===== config.mk =====
export PLATFORM = asap7
export DESIGN_NAME = pe_au_param
export DESIGN_NICKNAME = d
export VERILOG_FILES = /design/src/rtl/pe_au_param.sv
export SDC_FILE = /design/constraint.sdc
export NUM_CORES = 1
export LEC_CHECK = 0
export ABC_AREA = 1
export BUFFER_PORTS_ARGS = -buffer_cell BUFx2_ASAP7_75t_R
export CAP_MARGIN = 20
export CORE_MARGIN = 1
export CORE_UTILIZATION = 45
export CORNER = BC
export DETAILED_ROUTE_END_ITERATION = 6
export PLACE_DENSITY = 0.73
export SLEW_MARGIN = 20
export SYNTH_ARGS = -nofsm -noshare
export SYNTH_HDL_FRONTEND = slang
export SYNTH_SLANG_ARGS = --single-unit

===== constraint.sdc =====
# times in ps, capacitances in fF
create_clock -name clock_i -period 585 [get_ports clock_i]
set_clock_uncertainty 15 [all_clocks]
set_input_delay 58.5 -clock clock_i [delete_from_list [all_inputs] [get_ports clock_i]]
set_output_delay 58.5 -clock clock_i [all_outputs]
set_load 2 [all_outputs]

===== src/rtl/pe_au_param.sv =====
// Parametrised multiply/accumulate unit for FIOS processing elements.
// Operand/product delay line feeds an ALU stage whose result is held in P.
module pe_au_param #(
  parameter int W     = 17,
  parameter int PW    = 48,
  parameter int ABREG = 1,
  parameter int MREG  = 1,
  parameter int CREG  = 1
) (
  input  logic              clock_i,
  input  logic              reset_i,
  input  logic              ce_i,
  input  logic              valid_i,
  input  logic [2:0]        op_i,
  input  logic [W-1:0]      a_i,
  input  logic [W-1:0]      b_i,
  input  logic              creg_en_i,
  input  logic [2*W-1:0]    c_i,
  input  logic [PW-1:0]     pcin_i,
  output logic [2*W-1:0]    p_o,
  output logic [PW-1:0]     pcout_o,
  output logic              valid_o
);

  if (ABREG < 0 || ABREG > 2 || MREG < 0 || MREG > 1 || CREG < 0 || CREG > 1
      || PW < 2*W + 2) begin : g_param_err
    $error("pe_au_param: illegal parameter combination");
  end

  logic [W-1:0]   a_s, b_s;
  logic [2:0]     op_s, op_m;
  logic           v_s, v_m;
  logic [2*W-1:0] m_prod, m_s, c_eff;
  logic [PW-1:0]  m_ext, c_ext, p_q, p_next;
  logic           valid_q;

  if (ABREG == 0) begin : g_ab_comb
    assign a_s  = a_i;
    assign b_s  = b_i;
    assign op_s = op_i;
    assign v_s  = valid_i;
  end else begin : g_ab_reg
    logic [W-1:0] a_q  [ABREG];
    logic [W-1:0] b_q  [ABREG];
    logic [2:0]   op_q [ABREG];
    logic         v_q  [ABREG];

    always_ff @(posedge clock_i) begin
      if (reset_i) begin
        for (int unsigned i = 0; i < ABREG; i++) begin
          a_q[i]  <= '0;
          b_q[i]  <= '0;
          op_q[i] <= '0;
          v_q[i]  <= 1'b0;
        end
      end else if (ce_i) begin
        a_q[0]  <= a_i;
        b_q[0]  <= b_i;
        op_q[0] <= op_i;
        v_q[0]  <= valid_i;
        for (int unsigned i = 1; i < ABREG; i++) begin
          a_q[i]  <= a_q[i-1];
          b_q[i]  <= b_q[i-1];
          op_q[i] <= op_q[i-1];
          v_q[i]  <= v_q[i-1];
        end
      end
    end

    assign a_s  = a_q[ABREG-1];
    assign b_s  = b_q[ABREG-1];
    assign op_s = op_q[ABREG-1];
    assign v_s  = v_q[ABREG-1];
  end

  assign m_prod = {{W{1'b0}}, a_s} * {{W{1'b0}}, b_s};

  if (MREG == 0) begin : g_m_comb
    assign m_s  = m_prod;
    assign op_m = op_s;
    assign v_m  = v_s;
  end else begin : g_m_reg
    logic [2*W-1:0] m_q;
    logic [2:0]     op_q;
    logic           v_q;

    always_ff @(posedge clock_i) begin
      if (reset_i) begin
        m_q  <= '0;
        op_q <= '0;
        v_q  <= 1'b0;
      end else if (ce_i) begin
        m_q  <= m_prod;
        op_q <= op_s;
        v_q  <= v_s;
      end
    end

    assign m_s  = m_q;
    assign op_m = op_q;
    assign v_m  = v_q;
  end

  // C is not delayed with the op: the ALU always sees the current register value.
  if (CREG == 0) begin : g_c_comb
    logic unused_creg_en;
    assign unused_creg_en = creg_en_i;
    assign c_eff = c_i;
  end else begin : g_c_reg
    logic [2*W-1:0] c_q;

    always_ff @(posedge clock_i) begin
      if (reset_i) begin
        c_q <= '0;
      end else if (ce_i && creg_en_i) begin
        c_q <= c_i;
      end
    end

    assign c_eff = c_q;
  end

  assign m_ext = {{(PW-2*W){1'b0}}, m_s};
  assign c_ext = {{(PW-2*W){1'b0}}, c_eff};

  always_comb begin
    p_next = p_q;
    case (op_m)
      3'd0:    p_next = m_ext;
      3'd1:    p_next = m_ext + c_ext;
      3'd2:    p_next = m_ext + pcin_i;
      3'd3:    p_next = m_ext + (pcin_i >> W);
      3'd4:    p_next = m_ext + p_q;
      3'd5:    p_next = m_ext + (p_q >> W);
      3'd6:    p_next = c_ext + pcin_i;
      default: p_next = p_q;
    endcase
  end

  always_ff @(posedge clock_i) begin
    if (reset_i) begin
      p_q     <= '0;
      valid_q <= 1'b0;
    end else if (ce_i) begin
      valid_q <= v_m;
      if (v_m) begin
        p_q <= p_next;
      end
    end
  end

  assign p_o     = p_q[2*W-1:0];
  assign pcout_o = p_q;
  assign valid_o = valid_q;

endmodule


==> Flow_metrics.wiki <==
{| class="wikitable"
! Metric !! Value
|-
| Status || complete, no violations
|-
| Floorplan die area || 927 µm²
|-
| Library cell with the largest summed area after synthesis || DFFHQNx1_ASAP7_75t_R
|-
| Clk buf depth || 2
|-
| Port Buffer Count || 206
|-
| Kind of end point of the critical path || register
|-
| Path class of the lowest-slack min-delay path || in2reg
|-
| Cell-by-cell trace of the critical path || BUFx6f, NOR2x1, FAx1, INVx1, FAx1, INVx1, FAx1, INVx1, FAx1, INVx1, FAx1, INVx1, FAx1, XOR2x2, AO21x1, AO21x1, INVx1, OA211x2, OAI21x1, AOI21x1, XOR2x2, OAI21x1
|-
| Final Hold Vio Count || 0
|-
| Routed vias || 28300
|-
| Areal power density over the cells || 4550 nW/µm²
|-
| Instance count of the mapped netlist || 3421
|-
| Flops & latches, synth || 159
|-
| Number of synthesis warnings || 1
|-
| Avg WL per Cell || approximately 2.2 µm
|-
| Portion of the post-synthesis area used by sequential elements || 12.7%
|-
| Pleak || about 290 nW
|-
| Buffers plus inverters on the worst setup path || 7
|-
| X dimension of the die || 30.4 µm
|-
| Netlist cell types || 39
|-
| FP Rows || 105
|-
| Worst-Margin Slew || ~200 ps
|-
| Cell with the largest stage delay on the worst path || FAx1_ASAP7_75t_R
|-
| Number of antenna diodes || 0
|-
| Type of element launching the critical path || register
|-
| Number of CTS-inserted buffers || 17
|-
| Final period utilization || 98.8%
|-
| Post-route antenna net violation count || 0
|-
| Arrival time reported for the critical path endpoint || 610 ps
|-
| Unrepaired setup endpoints after global routing || true
|-
| Predominant post-synthesis flop cell || DFFHQNx1_ASAP7_75t_R
|-
| Final worst path period need || 578 ps
|-
| Clock latency reported for the late side of the worst-skew pair || 66 ps
|-
| Portion of synthesized cell area occupied by the leading cell type || 12.7%
|-
| Normalized max-slew margin || 38.0%
|-
| Area Growth Syn to Fin || 10.1%
|-
| Starting DRT DRC Count || 570
|-
| Fraction of layout instances using a drive strength above 1 || 29.0%
|-
| Wirelength, routed || roughly 8.8 mm
|-
| Most frequent cell after synthesis || INVx1_ASAP7_75t_R
|-
| Final setup violating endpoints || 0
|-
| Number of max-slew violations in the final report || 0
|-
| DRC || 0
|-
| Biggest fanout along the worst timing path || 17
|-
| Wire length of the first global-routing pass || 13.5 mm
|-
| Cell types with the largest area share after synthesis || DFFHQNx1_ASAP7_75t_R (13%), FAx1_ASAP7_75t_R (12%), NOR2x1_ASAP7_75t_R (12%)
|-
| Final nets || approximately 4000
|-
| Maximum number of pins on one net before global-route repair || 70
|-
| Reported max-cap violation count || 0
|-
| Peak ir drop on the vdd network || 0.00307 V
|-
| DIE HEIGHT || between 30 and 40 µm
|-
| Cell at the root of the clock tree || BUFx8_ASAP7_75t_R
|-
| Delay of the slowest critical-path stage || ~50 ps
|-
| Total Neg Setup Slack || 0 ps
|-
| Routability Congestion || 0.620
|-
| Top post-synthesis cells by count || INVx1_ASAP7_75t_R (705), NOR2x1_ASAP7_75t_R (492), AO21x1_ASAP7_75t_R (275), NAND2x1_ASAP7_75t_R (231), FAx1_ASAP7_75t_R (222)
|-
| Worst setup path class || reg2reg
|-
| Initial cell density of the core || 45.2%
|-
| Vias in the first global route || 25800
|-
| Post-detail-place hpwl || 7.31 mm
|-
| Average via count per standard cell || roughly 7.2
|-
| Maximum clock rate || 1730 MHz
|-
| Cell area after layout || 401 µm²
|-
| Core region area || between 800 and 900 µm²
|-
| Number of H-tree levels || 4
|-
| Crit-path leading delay family || adder cells
|-
| Net count of the mapped netlist || 3767
|-
| GRT Total Usage || 11.5%
|-
| Sink count of the clock tree || 159
|-
| Global route total overflow || 0
|-
| CTS tree || built
|-
| Count of TritonRoute iterations in the first routing pass || 4
|-
| Number of placed I/O pins || 207
|-
| Area of the mapped netlist || 364 µm²
|-
| Worst slack on hold paths || 2.59 ps
|-
| Area after DPL || 380 µm²
|-
| Clock-pin transition on the worst setup and hold timing paths || about 14 ps
|-
| WP data required || 616 ps
|-
| Asr flop ratio synth || 0%
|-
| Syn_area_per_cell || 0.106 µm²
|}
==> worst paths after layout <==
| kind | startpoint | endpoint | slack (ps) | cells after the start |
|---|---|---|---|---|
| setup / recovery | g_ab_reg.a_q[0][9] | g_m_reg.m_q[31] | 7 | 22 |
| hold / removal | a_i[11] | g_ab_reg.a_q[0][11] | 3 | 3 |
| setup reg to reg | g_ab_reg.a_q[0][9] | g_m_reg.m_q[31] | 7 | 22 |
| hold reg to reg | g_m_reg.v_q | g_m_reg.v_q | 23 | 1 |
==> cell type report <==
class	instances	area, µm²
multi-input cells	2365	272
repair buffers	412	33.7
well taps	263	7.67
clock inverters	12	2.84
flip-flops and latches	159	46.5
clock buffers	20	6.62
fillers	4240	404
inverters	710	31.2
==> state kept, by name, summed over array words and instances (netlist names) <==
name	cells
g_ab_reg.op_q	3
g_ab_reg.b_q	17
g_ab_reg.a_q	17
g_m_reg.op_q	3
g_ab_reg.v_q	1
valid_o	1
g_m_reg.v_q	1
pcout_o	48
g_m_reg.m_q	34
c_eff	34
==> repair_timing <==
action / 4_1_cts / 5_1_grt
hold buffers: 89 / 1
setup buffers: 0 / 39
hold endpoints to repair: 74 / 1
setup endpoints to repair: 0 / 14
resized for setup: 0 / 19
==> power by group <==
part,internal (mW),switching (mW)
sequential,0.443,0.0359
combinational,0.342,0.419
clock,0.350,0.235
==> metrics by stage <==
stage | power (mW) | utilization (%) | std cells | setup slack [ps]
final | 1.83 | 49.8 | 3941 | 6.77
after floorplan | 1.11 | - | 3421 | 9.53
after CTS | 1.80 | 49.2 | 3899 | 2.05
after detailed placement | 1.21 | 47.2 | 3778 | 5.52
after global placement | 1.21 | 47.2 | 3778 | 15.1
after global routing | 1.87 | 49.8 | 3941 | -9.08
==> routing by layer <==
| layer | wire [µm] | vias to the layer above | GRT usage (%) |
|---|---|---|---|
| M7 | 0 | - | 0 |
| M6 | 2 | 0 | 0 |
| M5 | 149 | 3 | 1.68 |
| M4 | 1100 | 155 | 3.07 |
| M3 | 4430 | 1844 | 24.2 |
| M2 | 3160 | 15600 | 26.7 |
| M1 | - | 10600 | - |
==> worst reg2reg max path, stage by stage (launching register included) <==
cell	delay (ps)
DFFHQNx1_ASAP7_75t_R	41
BUFx6f_ASAP7_75t_R	20
NOR2x1_ASAP7_75t_R	34
FAx1_ASAP7_75t_R	33
INVx1_ASAP7_75t_R	14
FAx1_ASAP7_75t_R	39
INVx1_ASAP7_75t_R	16
FAx1_ASAP7_75t_R	36
INVx1_ASAP7_75t_R	16
FAx1_ASAP7_75t_R	32
INVx1_ASAP7_75t_R	15
FAx1_ASAP7_75t_R	30
INVx1_ASAP7_75t_R	14
FAx1_ASAP7_75t_R	50
XOR2x2_ASAP7_75t_R	31
AO21x1_ASAP7_75t_R	20
AO21x1_ASAP7_75t_R	17
INVx1_ASAP7_75t_R	9
OA211x2_ASAP7_75t_R	22
OAI21x1_ASAP7_75t_R	16
AOI21x1_ASAP7_75t_R	13
XOR2x2_ASAP7_75t_R	21
OAI21x1_ASAP7_75t_R	8
==> cell usage in the layout (no fill, tap or decap), types with 3 or more instances in the layout <==
cell and n:
BUFx3_ASAP7_75t_R 81, OR4x1_ASAP7_75t_R 4, AOI22x1_ASAP7_75t_R 22, NAND3x1_ASAP7_75t_R 22
BUFx24_ASAP7_75t_R 3, NOR2x2_ASAP7_75t_R 15, BUFx2_ASAP7_75t_R 296, AOI21x1_ASAP7_75t_R 164
XNOR2x2_ASAP7_75t_R 26, NAND2x2_ASAP7_75t_R 20, CKINVDCx5p33_ASAP7_75t_R 3, MAJx2_ASAP7_75t_R 10
NOR2x1_ASAP7_75t_R 486, NAND2x1_ASAP7_75t_R 230, AOI221x1_ASAP7_75t_R 24, FAx1_ASAP7_75t_R 222
AO221x1_ASAP7_75t_R 10, OR2x2_ASAP7_75t_R 26, AND3x1_ASAP7_75t_R 58, OA211x2_ASAP7_75t_R 48
NOR3x1_ASAP7_75t_R 3, AO21x1_ASAP7_75t_R 274, AND2x2_ASAP7_75t_R 213, AND4x1_ASAP7_75t_R 12
DFFHQNx1_ASAP7_75t_R 148, INVx3_ASAP7_75t_R 4, OA21x2_ASAP7_75t_R 66, BUFx16f_ASAP7_75t_R 16
AOI211x1_ASAP7_75t_R 3, DFFHQNx2_ASAP7_75t_R 11, BUFx6f_ASAP7_75t_R 33, OAI21x1_ASAP7_75t_R 136
AO22x1_ASAP7_75t_R 57, INVx1_ASAP7_75t_R 705, AO32x1_ASAP7_75t_R 16, XOR2x2_ASAP7_75t_R 180
OAI22x1_ASAP7_75t_R 15
==> logic make-up (layout without fill, tap and decap cells) <==
logic type	after synthesis	count (layout)	synth area share [%]
buffers and inverters	897	1154	12.6
and+or+nand+nor	1091	1091	27.3
xor gates and xnor gates	206	206	9.07
DFF	159	159	12.7
adders and majority gates	232	232	12.8
AOI/OAI and AO/OA	836	836	25.5
No activity file was read; power rests on OpenSTA's default activity.
